**src/rtl/memio_pkg.sv**
```systemverilog
// memio_pkg: shared state encoding, requester ids and address decode
// helper for the memory/IO bus arbiter.
package memio_pkg;

    typedef enum logic [1:0] {
        IDLE,
        MEM,
        IO_WAIT,
        DONE
    } state_t;

    localparam logic [31:0] IO_BASE_DEF = 32'hFFFFFC00;

    localparam logic REQ_CPU = 1'b0;
    localparam logic REQ_LDR = 1'b1;

    function automatic logic is_io(
        input logic [31:0] addr,
        input logic [31:0] base
    );
        return addr >= base;
    endfunction

endpackage

```
**src/rtl/memio_rr_arb.sv**
```systemverilog
// memio_rr_arb: two-way arbiter, round-robin by default.
// Defining MEMIO_LDR_PRIORITY_EN gives the loader fixed priority.
module memio_rr_arb
    import memio_pkg::*;
(
    input  logic       i_clk,
    input  logic       i_rst_n,
    input  logic [1:0] i_req,
    input  logic       i_upd,
    input  logic       i_upd_id,
    output logic [1:0] o_gnt
);

`ifdef MEMIO_LDR_PRIORITY_EN
    logic w_unused;
    assign w_unused = ^{i_clk, i_rst_n, i_upd, i_upd_id};

    always_comb begin
        o_gnt = 2'b00;
        if (i_req[REQ_LDR]) begin
            o_gnt[REQ_LDR] = 1'b1;
        end else if (i_req[REQ_CPU]) begin
            o_gnt[REQ_CPU] = 1'b1;
        end
    end
`else
    logic r_last;

    always_ff @(posedge i_clk or negedge i_rst_n) begin
        if (!i_rst_n) begin
            r_last <= REQ_LDR;
        end else if (i_upd) begin
            r_last <= i_upd_id;
        end
    end

    // On a tie the requester that did not win last time goes first.
    always_comb begin
        o_gnt = i_req;
        if (&i_req) begin
            o_gnt = 2'b00;
            o_gnt[~r_last] = 1'b1;
        end
    end
`endif

endmodule

```
**src/rtl/memio_arbiter.sv**
```systemverilog
// memio_arbiter: shares one memory/IO bus between CPU and loader.
// Optional macro MEMIO_LDR_PRIORITY_EN: loader wins every tie.
module memio_arbiter
    import memio_pkg::*;
#(
    parameter int unsigned IO_WAIT = 2,
    parameter logic [31:0] IO_BASE = IO_BASE_DEF
) (
    input  logic        clock,
    input  logic        reset_n,
    input  logic        c_req,
    input  logic        c_we,
    input  logic [31:0] c_addr,
    input  logic [31:0] c_wdata,
    output logic        c_ack,
    output logic [31:0] c_rdata,
    input  logic        l_req,
    input  logic        l_we,
    input  logic [31:0] l_addr,
    input  logic [31:0] l_wdata,
    output logic        l_ack,
    output logic [31:0] l_rdata,
    output logic [31:0] bus_addr,
    output logic [31:0] bus_wdata,
    output logic        bus_memread,
    output logic        bus_memwrite,
    output logic        bus_ioread,
    output logic        bus_iowrite,
    input  logic [31:0] bus_rdata,
    output logic        busy
);

    localparam logic [3:0] CNT_INIT = 4'(IO_WAIT);

    state_t      r_state;
    logic        r_win;
    logic        r_we;
    logic        r_io;
    logic [3:0]  r_cnt;
    logic [31:0] r_addr;
    logic [31:0] r_wdata;
    logic [31:0] r_c_rdata;
    logic [31:0] r_l_rdata;
    logic        r_c_ack;
    logic        r_l_ack;
    logic        r_busy;
    logic        r_mrd;
    logic        r_mwr;
    logic        r_ird;
    logic        r_iwr;

    logic [1:0]  w_req;
    logic [1:0]  w_gnt;
    logic        w_accept;
    logic        w_win;
    logic        w_we;
    logic        w_io;
    logic        w_last;
    logic        w_unused;
    logic [31:0] w_addr;
    logic [31:0] w_wdata;
    logic [31:0] w_cap;

    assign w_req    = {l_req, c_req};
    assign w_accept = (r_state == IDLE) && (|w_req);
    assign w_win    = w_gnt[REQ_LDR];
    assign w_unused = w_gnt[REQ_CPU];
    assign w_addr   = w_win ? l_addr : c_addr;
    assign w_wdata  = w_win ? l_wdata : c_wdata;
    assign w_we     = w_win ? l_we : c_we;
    assign w_io     = is_io(w_addr, IO_BASE);
    assign w_last   = (r_state == MEM) ||
                      ((r_state == memio_pkg::IO_WAIT) && (r_cnt == 4'd1));
    // I/O devices are 16 bits wide; upper half reads back as zero.
    assign w_cap    = r_io ? {16'h0000, bus_rdata[15:0]} : bus_rdata;

    memio_rr_arb u_arb (
        .i_clk    (clock),
        .i_rst_n  (reset_n),
        .i_req    (w_req),
        .i_upd    (w_accept),
        .i_upd_id (w_win),
        .o_gnt    (w_gnt)
    );

    always_ff @(posedge clock or negedge reset_n) begin
        if (!reset_n) begin
            r_state   <= IDLE;
            r_win     <= REQ_CPU;
            r_we      <= 1'b0;
            r_io      <= 1'b0;
            r_cnt     <= 4'd0;
            r_addr    <= 32'h0;
            r_wdata   <= 32'h0;
            r_c_rdata <= 32'h0;
            r_l_rdata <= 32'h0;
            r_c_ack   <= 1'b0;
            r_l_ack   <= 1'b0;
            r_busy    <= 1'b0;
            r_mrd     <= 1'b0;
            r_mwr     <= 1'b0;
            r_ird     <= 1'b0;
            r_iwr     <= 1'b0;
        end else begin
            case (r_state)
                IDLE: begin
                    if (w_accept) begin
                        r_win   <= w_win;
                        r_we    <= w_we;
                        r_io    <= w_io;
                        r_addr  <= w_addr;
                        r_wdata <= w_wdata;
                        r_busy  <= 1'b1;
                        r_mrd   <= !w_io && !w_we;
                        r_mwr   <= !w_io && w_we;
                        r_ird   <= w_io && !w_we;
                        r_iwr   <= w_io && w_we;
                        if (w_io) begin
                            r_cnt   <= CNT_INIT;
                            r_state <= memio_pkg::IO_WAIT;
                        end else begin
                            r_state <= MEM;
                        end
                    end
                end
                MEM, memio_pkg::IO_WAIT: begin
                    if (w_last) begin
                        r_mrd   <= 1'b0;
                        r_mwr   <= 1'b0;
                        r_ird   <= 1'b0;
                        r_iwr   <= 1'b0;
                        r_cnt   <= 4'd0;
                        r_state <= DONE;
                        if (r_win == REQ_LDR) begin
                            r_l_ack <= 1'b1;
                            if (!r_we) r_l_rdata <= w_cap;
                        end else begin
                            r_c_ack <= 1'b1;
                            if (!r_we) r_c_rdata <= w_cap;
                        end
                    end else begin
                        r_cnt <= r_cnt - 4'd1;
                    end
                end
                DONE: begin
                    r_c_ack <= 1'b0;
                    r_l_ack <= 1'b0;
                    r_addr  <= 32'h0;
                    r_wdata <= 32'h0;
                    r_busy  <= 1'b0;
                    r_state <= IDLE;
                end
                default: r_state <= IDLE;
            endcase
        end
    end

    assign c_ack        = r_c_ack;
    assign l_ack        = r_l_ack;
    assign c_rdata      = r_c_rdata;
    assign l_rdata      = r_l_rdata;
    assign bus_addr     = r_addr;
    assign bus_wdata    = r_wdata;
    assign bus_memread  = r_mrd;
    assign bus_memwrite = r_mwr;
    assign bus_ioread   = r_ird;
    assign bus_iowrite  = r_iwr;
    assign busy         = r_busy;

endmodule
```
**config.mk**
```make
export PLATFORM = ihp-sg13g2
export DESIGN_NAME = memio_arbiter
export DESIGN_NICKNAME = d
export VERILOG_FILES = /design/src/rtl/memio_pkg.sv /design/src/rtl/memio_rr_arb.sv /design/src/rtl/memio_arbiter.sv
export SDC_FILE = /design/constraint.sdc
export NUM_CORES = 1
export LEC_CHECK = 0
export ABC_AREA = 1
export BUFFER_PORTS_ARGS = -buffer_cell sg13g2_buf_2
export CORE_AREA = 20 20 241 244
export DETAILED_ROUTE_END_ITERATION = 8
export DIE_AREA = 0 0 261 264
export MAX_ROUTING_LAYER = Metal4
export PLACE_DENSITY_LB_ADDON = 0.08
export SLEW_MARGIN = 20
export SYNTH_ARGS = -nofsm -noshare
export SYNTH_HDL_FRONTEND = slang
export SYNTH_SLANG_ARGS = --single-unit
```
**constraint.sdc**
```tcl
create_clock -name clock -period 3.2 [get_ports clock]
set_input_delay 0.48 -clock clock [delete_from_list [all_inputs] [get_ports clock]]
set_output_delay 0.48 -clock clock [all_outputs]
set_load 0.05 [all_outputs]
```
# Word level (Yosys, flattened, before mapping)
# Index checks and enable logic that the tools add are counted.
dict set report classes {
  addsub 1
  n_lt_le_gt_ge 3
  n_eq_ne 9
  n_mux 36
  n_bitwise 3
  n_reduce_logical 26
}
# operator count
set ops {}
lappend ops {{$mux 32} 5}
lappend ops {{$pmux 32 s2} 2}
lappend ops {{$ge 32x32->1 const B} 1}
lappend ops {{$pmux 1 s2} 7}
lappend ops {{$mux 1} 12}
lappend ops {{$mux 4} 3}
lappend ops {{$reduce_and 3->1} 4}
lappend ops {{$mux 2} 4}
lappend ops {{$ne 2x2->1 const B} 4}
lappend ops {{$pmux 4 s2} 1}
lappend ops {{$reduce_and 2->1} 4}
lappend ops {{$reduce_and 4->1} 2}
lappend ops {{$logic_and 1x1->1} 7}
lappend ops {{$pmux 2 s3} 1}
lappend ops {{$reduce_bool 2->1} 3}
lappend ops {{$eq 2x2->1 const B} 2}
lappend ops {{$eq 4x1->1 const B} 1}
lappend ops {{$reduce_or 2->1} 2}
lappend ops {{$sub 4x1->4 const B} 1}
lappend ops {{$not 1->1} 3}
lappend ops {{$eq 2x1->1 const B} 1}
lappend ops {{$logic_not 1->1} 2}
lappend ops {{$logic_not 2->1} 1}
lappend ops {{$lt 1x2->1 const B} 1}
lappend ops {{other kinds (4)} 4}
dict set report word_totals {
  regBits 145
  output_inout_bits 135
  wordCells 95
}

# Longest topological paths before layout
# Gate-level depths: netlist of the first run.
dict set report depth {
  depth_word 12
  ltp_mapped 15
}

# Hierarchy
# Synthesis of the first run repeated with hierarchy kept, for this count alone.
dict set report unflattened {
  cells_unflattened 759
  hier_area_um2 12230.8
}
# mod instances cells_each area_per_inst_um2 seq_area_each_um2
set by_module_without_submodules {}
lappend by_module_without_submodules {memio_arbiter 1 748 12105.6 7054.4}
lappend by_module_without_submodules {memio_rr_arb 1 11 125.2 49.0}

# Least setup slack after synthesis of the first run
# OpenSTA, ideal clock, no wires.
dict set report synth_timing {
  path_kind {input port to flip-flop}
  from {in c_req}
  to {reg r_cnt[0]}
  arrival_time_ns 1.337
  required_ns 3.081
  path_slack_ns 1.744
  cell_stages 14
  path_buffers 2
  cell_sequence {nand2_2 > nand2_2 > buf_8 > buf_8 > nand2b_1 > o21ai_1 > nor2_1 > nand2_1 > nor2_2 > nand2_2 > nand2_2 > nand2_2 > nand2_1 > nand2_1}
}
dict set report synth_between {
  elab_chain_len 6
  elab_cells_between_ends 9
}
# element line_no
set synth_rtl {}
lappend synth_rtl {{start: declaration} memio_arbiter.sv:11} ;# input logic c_req,
lappend synth_rtl {{$reduce_and 2->1} memio_rr_arb.sv:40} ;# if (&i_req) begin
lappend synth_rtl {{$mux 2} memio_rr_arb.sv:40}
lappend synth_rtl {{$mux 32} memio_arbiter.sv:68} ;# assign w_addr = w_win ? l_addr : c_addr;
lappend synth_rtl {{$ge 32x32->1} memio_pkg.sv:21} ;# return addr >= base;
lappend synth_rtl {{$ne 2x2->1 (no source line)} n/a}
lappend synth_rtl {{$reduce_and 3->1 (no source line) (*)} n/a}
lappend synth_rtl {{end signal: assignment} memio_arbiter.sv:142} ;# r_cnt <= r_cnt - 4'd1;
lappend synth_rtl {{end: declaration} memio_arbiter.sv:39} ;# logic [3:0] r_cnt;
# Every way passes the cells marked *; elsewhere a longest branch is shown, timed or not.
# A chain may end at the register's enable or synchronous reset.

# Final worst setup path of the first run
dict set report layout_timing {
  from {reg r_state[0]}
  to {reg r_addr[6], in the netlist bus_addr[6]}
}
dict set report layout_between {
  elab_chain_len 4
  elab_cells_between_ends 7
}
# element line_no
set layout_rtl {}
lappend layout_rtl {{start: declaration} memio_arbiter.sv:35} ;# state_t r_state;
lappend layout_rtl {{start signal: assignment} memio_arbiter.sv:120} ;# r_state <= memio_pkg::IO_WAIT;
lappend layout_rtl {{$logic_not 2->1} {memio_arbiter.sv:65, memio_arbiter.sv:105}}
lappend layout_rtl {{$logic_and 1x1->1} memio_arbiter.sv:65} ;# assign w_accept = (r_state == IDLE) && (|w_req);
lappend layout_rtl {{$ne 2x1->1 (no source line)} n/a}
lappend layout_rtl {{$reduce_and 2->1 (no source line)} n/a}
lappend layout_rtl {{end signal: assignment} memio_arbiter.sv:111} ;# r_addr <= w_addr;
lappend layout_rtl {{end: declaration} memio_arbiter.sv:40} ;# logic [31:0] r_addr;
# Parallel ways exist; a longest one is shown, timed or not.

==> Flow_metrics.wiki, run 1 <==
{| class="wikitable"
! Metric !! Value
|-
| Result of the run || complete, but fails checks
|-
| Failing checks || fanout limit
|-
| Area delta synth->final || 37.8%
|-
| Number of clock sinks seen by CTS || roughly 150
|-
| Critical path data arrival time || 2.14 ns
|-
| Leakage component of the power || a little over 2000 nW
|-
| Initial Util || 0.248
|-
| Compound-cell area share of the yosys netlist || 0.176
|-
| Core outline area || 48400 um2
|-
| Count leader, synth || o21ai_1
|-
| Setup Viol. Count Final || 0
|-
| Least-Margin Pin Slew || 0.463 ns
|-
| Rows || just under 60
|-
| Post-Syn Instances || roughly 760
|-
| Count of warnings emitted by yosys || 1
|-
| Type of the worst setup path || flop to flop
|-
| Post-synthesis share of cell area spent on and, or, nand and nor gates || 0.158
|-
| Primary flip-flop cell chosen by synthesis mapping || dfrbpq_1
|-
| Wire length on Metal3 || between 15 and 20 mm
|-
| Die area || between 60000 and 70000 um2
|-
| Crit. End Element || flop
|-
| Number of primary I/O pins || between 300 and 400
|-
| Share of final-layout standard cells stronger than drive strength 1 || 0.313
|-
| Clock latency of the later-clocked register in the worst-skew pair || ~0.37 ns
|-
| Antenna Cells || 0
|-
| Detailed-route via count || 6343
|-
| Global-route wire length before repair || between 50 and 60 mm
|-
| Antenna violations before repair || 0
|-
| RSZ-0062 raised after global routing || false
|-
| Root Buffer || buf_8
|-
| Sequential standard cell area || about 7100 um2
|-
| Final hold violation count || 0
|-
| CP startpoint kind || flop
|-
| Cell types with the largest area share after synthesis || dfrbpq_1, o21ai_1, nand2_1
|-
| Clock buffer count from CTS || roughly 50
|-
| Routed Antenna Nets || 0
|-
| Final total negative setup slack || 0 ns
|-
| Area share of the leading cell type in the synthesized netlist || 0.591
|-
| Vertical extent of the die || ~260 um
|-
| TritonCTS clock tree || done
|-
| Fmax || around 0.53 GHz
|-
| Avg Inst Size Synth || between 15 and 20 um2
|-
| Max Fanout on Critical Path || 8
|-
| Clock-pin transition on the worst setup and hold timing paths || about 0.030 ns
|-
| Initial DRC count || approximately 270
|-
| Time the final worst path needs with I/O delays and setup || about 1.9 ns
|-
| Final weighted congestion in routability-driven placement || ~0.72
|-
| Number of distinct standard cells referenced by the synthesized netlist || 23
|-
| Share of the yosys chip area belonging to registers || 0.591
|-
| Worst Path Required || 3.44 ns
|-
| # DRC || 0
|-
| Number of max-cap violations || 0
|-
| Final hold slack || roughly 0.28 ns
|-
| Slew Limit Headroom || 0.816
|-
| Period utilisation layout || 0.593
|-
| Maximum vdd drop || slightly above 7 mV
|-
| Cell area after synthesis || 12000 um2
|-
| Area of the multi-input gates || between 4000 and 5000 um2
|-
| Metal4 wire length || around 260 um
|-
| Combinational family with the most area after synthesis || compound AO/OA/AOI/OAI gates
|-
| Count of hold buffers inserted by post-cts repair || 0
|-
| Xor/xnor share of the synthesized area || 0.00241
|-
| Cell area power density || between 500 and 600 nW/um2
|-
| Tap cell count || 0
|-
| Post-cts sizing count || 0
|-
| Level count of the clock H-tree || 5
|-
| Clock Tree Buf Depth || 3
|-
| Post-synth top area cell || dfrbpq_1
|-
| Tightest Hold Check Type || flop to flop
|-
| Syn Nets || 922
|-
| Final wirelength || about 36 mm
|-
| Share of cell area taken by muxes after synthesis || 0
|-
| Half-perimeter wire length after detailed placement || about 29 mm
|-
| Floorplan die width || roughly 260 um
|-
| Detail-routed net length per standard cell || roughly 31 um
|-
| Final max-slew violation count || 0
|-
| Total grt overflow || 0
|-
| Highest routed layer || Metal4
|-
| Final #Nets || approximately 1.3k
|-
| Maximum number of pins on one net before global-route repair || 17
|-
| Setup Skew || 0.00767 ns
|-
| Number of buffers inserted by post-CTS setup repair || 0
|-
| Metal2 wire length || 18.3 mm
|-
| Number of max-fanout violations in the final report || 1
|-
| Port Buffers || 300
|-
| Synth Register Bits || between 100 and 150
|-
| Via/cell ratio || about 5.5
|-
| Most common library cells after synthesis || o21ai_1, nand2_1, dfrbpq_1, inv_1, a21oi_1
|-
| Global router's overall resource usage || 0.0932
|-
| Pre-Repair DR Iteration Count || 4
|-
| Number of fillers in the final layout || 3253
|-
| Via count of the first global-routing pass || between 6k and 7k
|}
## where the power goes
| part | switching, mW | internal, mW |
|---|---|---|
| combinational | 2.30 | 0.866 |
| clock | 0.663 | 1.50 |
| sequential | 0.283 | 3.59 |
## worst max-delay path, stage by stage, from the launching register on
cell	delay, ns
dfrbpq_1	0.25
nor2_1	0.18
o21ai_1	0.25
inv_2	0.06
buf_1	0.21
buf_1	0.21
buf_1	0.21
buf_1	0.22
o21ai_1	0.09
o21ai_1	0.09
## per-stage QoR
step                      instance area [um2]  setup WS (ns)   util  instances  power [mW]
after CTS                               16600           1.24  0.342       1162        9.30
final                                   16600           1.30  0.342       1162        9.20
after global routing                    16600           1.07  0.342       1162        9.67
after floorplan                         12000           1.74      -        756        5.96
after detailed placement                15000           1.04  0.309       1098        7.11
after global placement                  15000           1.06  0.309       1098        7.13
## flip-flops by register name (all words and copies together) (netlist names), 2 cells and up
signal / cells
c_rdata: 32
bus_wdata: 32
bus_addr: 32
r_cnt: 4
r_state: 2
l_rdata: 32
## kinds of logic after synthesis
group           count (synthesis)
xor+xnor                        2
simple gates                  250
compound gates                231
flops                         145
buf+inv                       128
## cell usage in the layout, fill, tap and decap left out, drive strengths merged
| master | Yosys | final |
|---|---|---|
| nand3b | 1 | 1 |
| a21oi | 70 | 70 |
| nand3 | 11 | 11 |
| nor2 | 65 | 65 |
| a22oi | 1 | 1 |
| dfrbpq | 145 | 145 |
| xnor2 | 2 | 2 |
| inv | 82 | 97 |
| o21ai | 157 | 157 |
| nand2b | 17 | 17 |
| nand2 | 153 | 153 |
| a21o | 3 | 3 |
| nor4 | 2 | 2 |
| nor3 | 1 | 1 |
| buf | 46 | 437 |
## worst paths after layout
kind / cells after the start / slack, ns / end / start
worst max-delay path: 9 / 1.30 / bus_addr[6] / r_state[0]
worst min-delay path: 2 / 0.28 / c_rdata[26] / c_rdata[26]
worst min register to register: 2 / 0.28 / c_rdata[26] / c_rdata[26]
max in group asynchronous: 5 / 2.00 / bus_wdata[8] / reset_n
min in group asynchronous: 2 / 0.51 / busy / reset_n
worst max register to register: 9 / 1.30 / bus_addr[6] / r_state[0]
## routing by layer
layer | vias to the layer above | GRT usage
Metal1 | 3365 | -
Metal2 | 2926 | 0.156
Metal3 | 52 | 0.117
Metal4 | 0 | 0
Metal5 | - | -
## area by class of cell
cell class | instances | share of cell area
Sequential cell | 145 | 0.429
Multi-Input combinational cell | 483 | 0.244
Timing Repair Buffer | 388 | 0.204
Clock buffer | 49 | 0.0908
Inverter | 82 | 0.0274
Clock inverter | 15 | 0.00493
(Power assumes the default switching activity.)
==> run 2, diff against run 1 <==
--- a/config.mk
+++ b/config.mk
@@ -5,7 +5,7 @@
 export SDC_FILE = /design/constraint.sdc
 export NUM_CORES = 1
 export LEC_CHECK = 0
-export ABC_AREA = 1
+export ABC_AREA = 0
 export BUFFER_PORTS_ARGS = -buffer_cell sg13g2_buf_2
 export CORE_AREA = 20 20 241 244
 export DETAILED_ROUTE_END_ITERATION = 8
==> constraint.sdc (replaced) <==
create_clock -name clock -period 1.7 [get_ports clock]
set_input_delay 0.255 -clock clock [delete_from_list [all_inputs] [get_ports clock]]
set_output_delay 0.255 -clock clock [all_outputs]
set_load 0.05 [all_outputs]
==> Flow_metrics.wiki, run 2 <==
{| class="wikitable"
! Metric !! Value
|-
| Initial Util || 0.248
|-
| Root Buffer || buf_8
|-
| Count leader, synth || dfrbpq_1
|-
| Detailed-route via count || between 5k and 6k
|-
| Crit. End Element || flop
|-
| Max Fanout on Critical Path || 8
|-
| Final weighted congestion in routability-driven placement || roughly 0.78
|-
| Reg-to-Reg End || c_rdata[5]
|-
| Endpoint of the worst hold-timing path || c_rdata[6]
|-
| Cell type of the slowest stage on the worst timing path || and2_1
|-
| Leading cell type in the layout, fill and taps excluded || buf_2
|-
| Final hold violation count || 0
|-
| R2r startpoint || r_state[1]
|-
| Area delta synth->final || 38.2%
|-
| Maximum number of pins on one net before global-route repair || 17
|-
| Final wirelength || 34.3 mm
|-
| Logic gate share of total power || 0.338
|-
| Beginning of the worst hold path || bus_rdata[6]
|-
| Time the final worst path needs with I/O delays and setup || about 1.4 ns
|-
| Pre-Repair DR Iteration Count || 4
|-
| # DRC || 0
|-
| Count of hold buffers inserted by post-cts repair || 0
|-
| Final max-slew violation count || 0
|-
| Cell area power density || approximately 1000 nW/um2
|-
| Initial DRC count || approximately 200
|-
| Via/cell ratio || approximately 5.7
|-
| Fmax || a little over 0.7 GHz
|-
| Number of primary I/O pins || between 300 and 400
|-
| Xor/xnor share of the synthesized area || 0
|-
| Switching power || roughly 5.6 mW
|-
| Vertical extent of the die || 264 um
|-
| Tightest Hold Check Type || primary input to flop
|-
| Rows || 58
|-
| Final total negative setup slack || 0 ns
|-
| Detail-routed net length per standard cell || between 30 and 40 um
|-
| Syn Nets || roughly 720
|-
| Int Pwr || 11.4 mW
|-
| Number of clock sinks seen by CTS || ~150
|-
| Cells along the critical path || nor2b_2 -> nand4_1 -> a21oi_2 -> and2_1 -> buf_2 -> mux2_1
|-
| Core outline area || 48400 um2
|-
| Clock latency of the later-clocked register in the worst-skew pair || around 0.38 ns
|-
| Period utilisation layout || 0.835
|-
| Part of the total power dissipated in sequential elements || 0.423
|-
| Hold path depth || 2
|-
| Routed Antenna Nets || 0
|-
| Level count of the clock H-tree || 5
|-
| Most used cells in the layout excluding fill and tap cells || buf_2, dfrbpq_1, mux2_1, inv_1, buf_1
|-
| Share of final-layout standard cells stronger than drive strength 1 || 0.388
|-
| Share of cell area taken by muxes after synthesis || 0.193
|-
| Post-route non-filler standard cell count || between 900 and 1k
|-
| Cell types with the largest area share after synthesis || dfrbpq_1, mux2_1, a22oi_1
|-
| Type of the worst setup path || flop to flop
|-
| Combinational family with the most area after synthesis || multiplexers
|-
| Count of warnings emitted by yosys || 1
|-
| Number of max-fanout violations in the final report || 1
|-
| Port Buffers || 300
|-
| Largest delay contributor family on the critical path || simple AND/OR/NAND/NOR gates
|-
| Antenna violations before repair || 0
|-
| Clock buffer count from CTS || just under 50
|-
| Switching power as a share of total power || 0.327
|-
| Via count of the first global-routing pass || approximately 6.4k
|-
| Clock-pin transition on the worst setup and hold timing paths || around 0.03 ns
|-
| Most common library cells after synthesis || dfrbpq_1, mux2_1, inv_1, a22oi_1, nor2b_1
|-
| Post-synthesis share of cell area spent on and, or, nand and nor gates || 0.0564
|-
| Half-perimeter wire length after detailed placement || 28.5 mm
|-
| Post-Syn Instances || 557
|-
| Worst path setup slack after routing || 0.280 ns
|-
| Number of distinct standard cells referenced by the synthesized netlist || 29
|-
| Number of max-cap violations || 0
|-
| Synth Register Bits || 145
|-
| Final hold slack || ~0.084 ns
|-
| Pre-CTS setup slack || roughly 0.046 ns
|-
| Tap cell count || 0
|-
| Clock network fraction of total power || 0.239
|-
| Leakage component of the power || 2090 nW
|-
| Primary flip-flop cell chosen by synthesis mapping || dfrbpq_1
|-
| Share of the yosys chip area belonging to registers || 0.591
|-
| Post-cts sizing count || 0
|-
| Global router's overall resource usage || 0.0910
|-
| Worst Path Required || just under 2 ns
|-
| TritonCTS clock tree || done
|-
| Total grt overflow || 0
|-
| Number of buffers inserted by post-CTS setup repair || 0
|-
| Die area || between 60000 and 70000 um2
|-
| Least-Margin Pin Slew || around 0.33 ns
|-
| Floorplan die width || approximately 260 um
|-
| Result of the run || complete, but fails checks
|-
| Failing checks || fanout limit
|-
| Area share of the leading cell type in the synthesized netlist || 0.591
|-
| Setup Viol. Count Final || 0
|-
| Buf/Inv on CP || 1
|-
| Cell area after synthesis || roughly 12000 um2
|-
| Cell Count Post-Placement || a little over 900
|-
| Maximum vdd drop || ~12 mV
|-
| Global-route wire length before repair || approximately 50 mm
|-
| Delay of the slowest cell on the worst path || 0.22 ns
|-
| Slew Limit Headroom || 0.868
|-
| CP startpoint kind || flop
|-
| Clock Tree Buf Depth || 3
|-
| Setup Skew || ~0.021 ns
|-
| Avg Inst Size Synth || around 22 um2
|-
| Post-synth top area cell || dfrbpq_1
|-
| Antenna Cells || 0
|-
| Register-to-Register Setup Slack || 0.28 ns
|-
| Compound-cell area share of the yosys netlist || 0.0896
|-
| Critical path data arrival time || between 1.5 and 2 ns
|-
| Final #Nets || between 1k and 1.5k
|-
| RSZ-0062 raised after global routing || false
|-
| Depth of the most critical reg-to-reg path || 6
|}
[run 2: cell count changes in the layout (fill, tap and decap cells not counted), moves of 15 or more]
cell	change
o21ai_1	-145
nand2_1	-137
mux2_1	+128
a22oi_1	+65
a21oi_1	-56
nor2_1	-55
nor2b_1	+17
buf_1	-15
[run 2: layer usage]
metal   routed length (um)  vias up  GRT usage
Metal3               18000       24      0.123
Metal1                   -     2876          -
Metal4                 116        0          0
Metal2               16300     2642      0.140
Metal5                   0        -          -
[run 2: worst max path at each step]
stage	start	endpoint	slack [ns]	cells past startpoint
after floorplan	c_addr[19]	bus_ioread	0.50	5
final	r_state[1]	c_rdata[5]	0.28	6
after CTS	r_state[1]	c_rdata[4]	0.24	6
after global placement	c_addr[19]	r_cnt[2]	0.09	7
after global routing	r_state[1]	c_rdata[4]	0.09	6
after detailed placement	c_addr[19]	r_cnt[2]	0.05	7
[run 2: final cells by class]
cell class | count | area (um2)
flip-flops and latches | 145 | 7100
repair buffers | 388 | 3470
clock buffers | 49 | 1500
inverters | 71 | 386
multi-input cells | 302 | 4080
fillers | 3169 | 31800
clock inverters | 15 | 81.6
[run 2: cells by family (layout without fill, tap and decap cells)]
logic type	count (synthesis)	after routing
AND/OR/NAND/NOR	73	73
flip-flops	145	145
multiplexers	128	128
AO/OA/AOI/OAI	101	101
buffers and inverters	110	523
[run 2: stage by stage]
| stage | total power, mW | utilization | instance area [um2] |
|---|---|---|---|
| floorplan | 11.1 | - | 12000 |
| global placement | 13.0 | 0.311 | 15000 |
| detailed placement | 13.1 | 0.311 | 15000 |
| CTS | 17.2 | 0.343 | 16600 |
| global route | 17.8 | 0.343 | 16600 |
| finish | 17.0 | 0.343 | 16600 |
[run 2: power by group through the flow]
| stage | logic, mW | clock network [mW] | registers [mW] |
|---|---|---|---|
| finish | 5.75 | 4.07 | 7.19 |
| global route | 6.15 | 4.33 | 7.32 |
| CTS | 5.84 | 4.13 | 7.22 |
| detailed placement | 5.84 | 0 | 7.23 |
| global placement | 5.83 | 0 | 7.21 |
| floorplan | 1.89 | 0 | 9.25 |
[run 2: worst register-to-register path, stage by stage, from the launching register on]
cell	delay, ns
dfrbpq_1	0.21
nor2b_2	0.16
nand4_1	0.18
a21oi_2	0.11
and2_1	0.22
buf_2	0.21
mux2_1	0.19
==> run 3, diff against run 2 <==
==> constraint.sdc (replaced) <==
create_clock -name clock -period 1.49 [get_ports clock]
set_input_delay 0.2235 -clock clock [delete_from_list [all_inputs] [get_ports clock]]
set_output_delay 0.2235 -clock clock [all_outputs]
set_load 0.05 [all_outputs]
==> Flow_metrics.wiki, run 3 (same netlist as run 2, synthesis figures left out) <==
{| class="wikitable"
! Metric !! Value
|-
| Result of the run || complete, but fails checks
|-
| Failing checks || fanout limit
|-
| Leading cell type in the layout, fill and taps excluded || buf_2
|-
| Cell area power density || roughly 1200 nW/um2
|-
| Initial Util || 0.248
|-
| Worst Path Required || 1.74 ns
|-
| R2r startpoint || r_state[1]
|-
| Final wirelength || roughly 34 mm
|-
| Final max-slew violation count || 0
|-
| Maximum vdd drop || roughly 7.6 mV
|-
| Count of hold buffers inserted by post-cts repair || 0
|-
| Slew Limit Headroom || 0.868
|-
| Final total negative setup slack || 0 ns
|-
| Antenna violations before repair || 0
|-
| Final #Nets || around 1.1k
|-
| Setup Skew || between 0.006 and 0.007 ns
|-
| Beginning of the worst hold path || bus_rdata[13]
|-
| Least-Margin Pin Slew || approximately 0.33 ns
|-
| Tightest Hold Check Type || primary input to flop
|-
| Type of the worst setup path || flop to flop
|-
| Core outline area || 48400 um2
|-
| Floorplan die width || about 260 um
|-
| Clock buffer count from CTS || 49
|-
| Time the final worst path needs with I/O delays and setup || 1.36 ns
|-
| Leakage component of the power || roughly 2100 nW
|-
| Root Buffer || buf_8
|-
| Post-route non-filler standard cell count || 985
|-
| Total grt overflow || 0
|-
| Critical path data arrival time || around 1.6 ns
|-
| RSZ-0062 raised after global routing || false
|-
| Global router's overall resource usage || 0.0916
|-
| Number of max-fanout violations in the final report || 1
|-
| Number of max-cap violations || 0
|-
| Final weighted congestion in routability-driven placement || slightly below 0.8
|-
| Detail-routed net length per standard cell || 34.9 um
|-
| Clock-pin transition on the worst setup and hold timing paths || around 0.030 ns
|-
| Setup crit start || r_state[1]
|-
| Global-route wire length before repair || a little over 50 mm
|-
| Clock latency of the later-clocked register in the worst-skew pair || between 0.3 and 0.4 ns
|-
| Rows || between 50 and 60
|-
| Number of clock sinks seen by CTS || 145
|-
| CP startpoint kind || flop
|-
| Vertical extent of the die || between 200 and 300 um
|-
| Clock Tree Buf Depth || 3
|-
| Cell Count Post-Placement || a little over 900
|-
| Initial DRC count || between 200 and 250
|-
| Antenna Cells || 0
|-
| Half-perimeter wire length after detailed placement || around 28 mm
|-
| Share of final-layout standard cells stronger than drive strength 1 || 0.393
|-
| Tap cell count || 0
|-
| Max Fanout on Critical Path || 8
|-
| Level count of the clock H-tree || 5
|-
| Routed Antenna Nets || 0
|-
| Core Util, Final || 0.347
|-
| Via/cell ratio || 5.59
|-
| # DRC || 0
|-
| Via count of the first global-routing pass || between 6k and 7k
|-
| TritonCTS clock tree || done
|-
| Final hold violation count || 0
|-
| Detailed-route via count || between 5k and 6k
|-
| Setup Viol. Count Final || 0
|-
| Number of primary I/O pins || approximately 300
|-
| Period utilisation layout || 0.913
|-
| Most used cells in the layout excluding fill and tap cells || buf_2, dfrbpq_1, mux2_1, inv_1, buf_1
|-
| Crit. End Element || flop
|-
| Fmax || 0.735 GHz
|-
| Area delta synth->final || 39.7%
|-
| Die area || slightly below 70000 um2
|-
| Port Buffers || 300
|-
| Maximum number of pins on one net before global-route repair || 17
|-
| Pre-Repair DR Iteration Count || 4
|-
| Number of fillers in the final layout || about 3.1k
|}
## run 3: power by group
group	total [mW]	internal (mW)	switching, mW
Combinational	6.63	2.31	4.33
Clock	4.61	3.21	1.40
Sequential	8.19	7.60	0.599
Total	19.4	13.1	6.33
## run 3: critical path, cell delays in order (launching register included)
cell and delay, ns:
dfrbpq_1 0.24, nor2b_2 0.16, nand4_1 0.17, a21oi_2 0.11
and2_1 0.12, buf_8 0.09, buf_2 0.16, mux2_1 0.19
## run 3: per-layer routing
layer	up-vias	routed length (um)	GRT usage
Metal1	2917	-	-
Metal2	2572	16200	0.140
Metal3	18	18100	0.125
Metal4	0	43	0
Metal5	-	0	-
## run 3: metrics by stage
stage	hold WS [ns]	total power, mW	instance area (um2)	worst slack, ns
floorplan	0.279	12.7	12000	0.320
global placement	0.298	14.9	15100	-0.0674
detailed placement	0.296	15.0	15100	-0.0769
CTS	0.0254	19.7	16700	0.0281
global route	0.00394	20.4	16800	0.00816
finish	0.0540	19.4	16800	0.130
## run 3: cell type report
cell class | count | area (um2) | share of cell area
clock buffer | 49 | 1500 | 0.0895
clock inverter | 15 | 81.6 | 0.00486
inverter | 71 | 386 | 0.0230
multi-input combinational | 302 | 4080 | 0.243
sequential | 145 | 7100 | 0.423
timing repair buffer | 403 | 3650 | 0.217
## run 3: what timing repair did
| action | in CTS | in global routing |
|---|---|---|
| endpoints found under the setup margin | 0 | 35 |
| setup buffers | 0 | 7 |
| gates resized for setup | 0 | 2 |
## run 3: path summary, 6_finish.rpt
| check | end | cells after the start | slack [ns] |
|---|---|---|---|
| hold reg to reg | bus_memread | 2 | 0.30 |
| max in group asynchronous | l_rdata[4] | 3 | 0.87 |
| setup / recovery | c_rdata[4] | 7 | 0.13 |
| min in group asynchronous | c_rdata[5] | 1 | 0.14 |
| setup reg to reg | c_rdata[4] | 7 | 0.13 |
| hold / removal | c_rdata[13] | 2 | 0.05 |
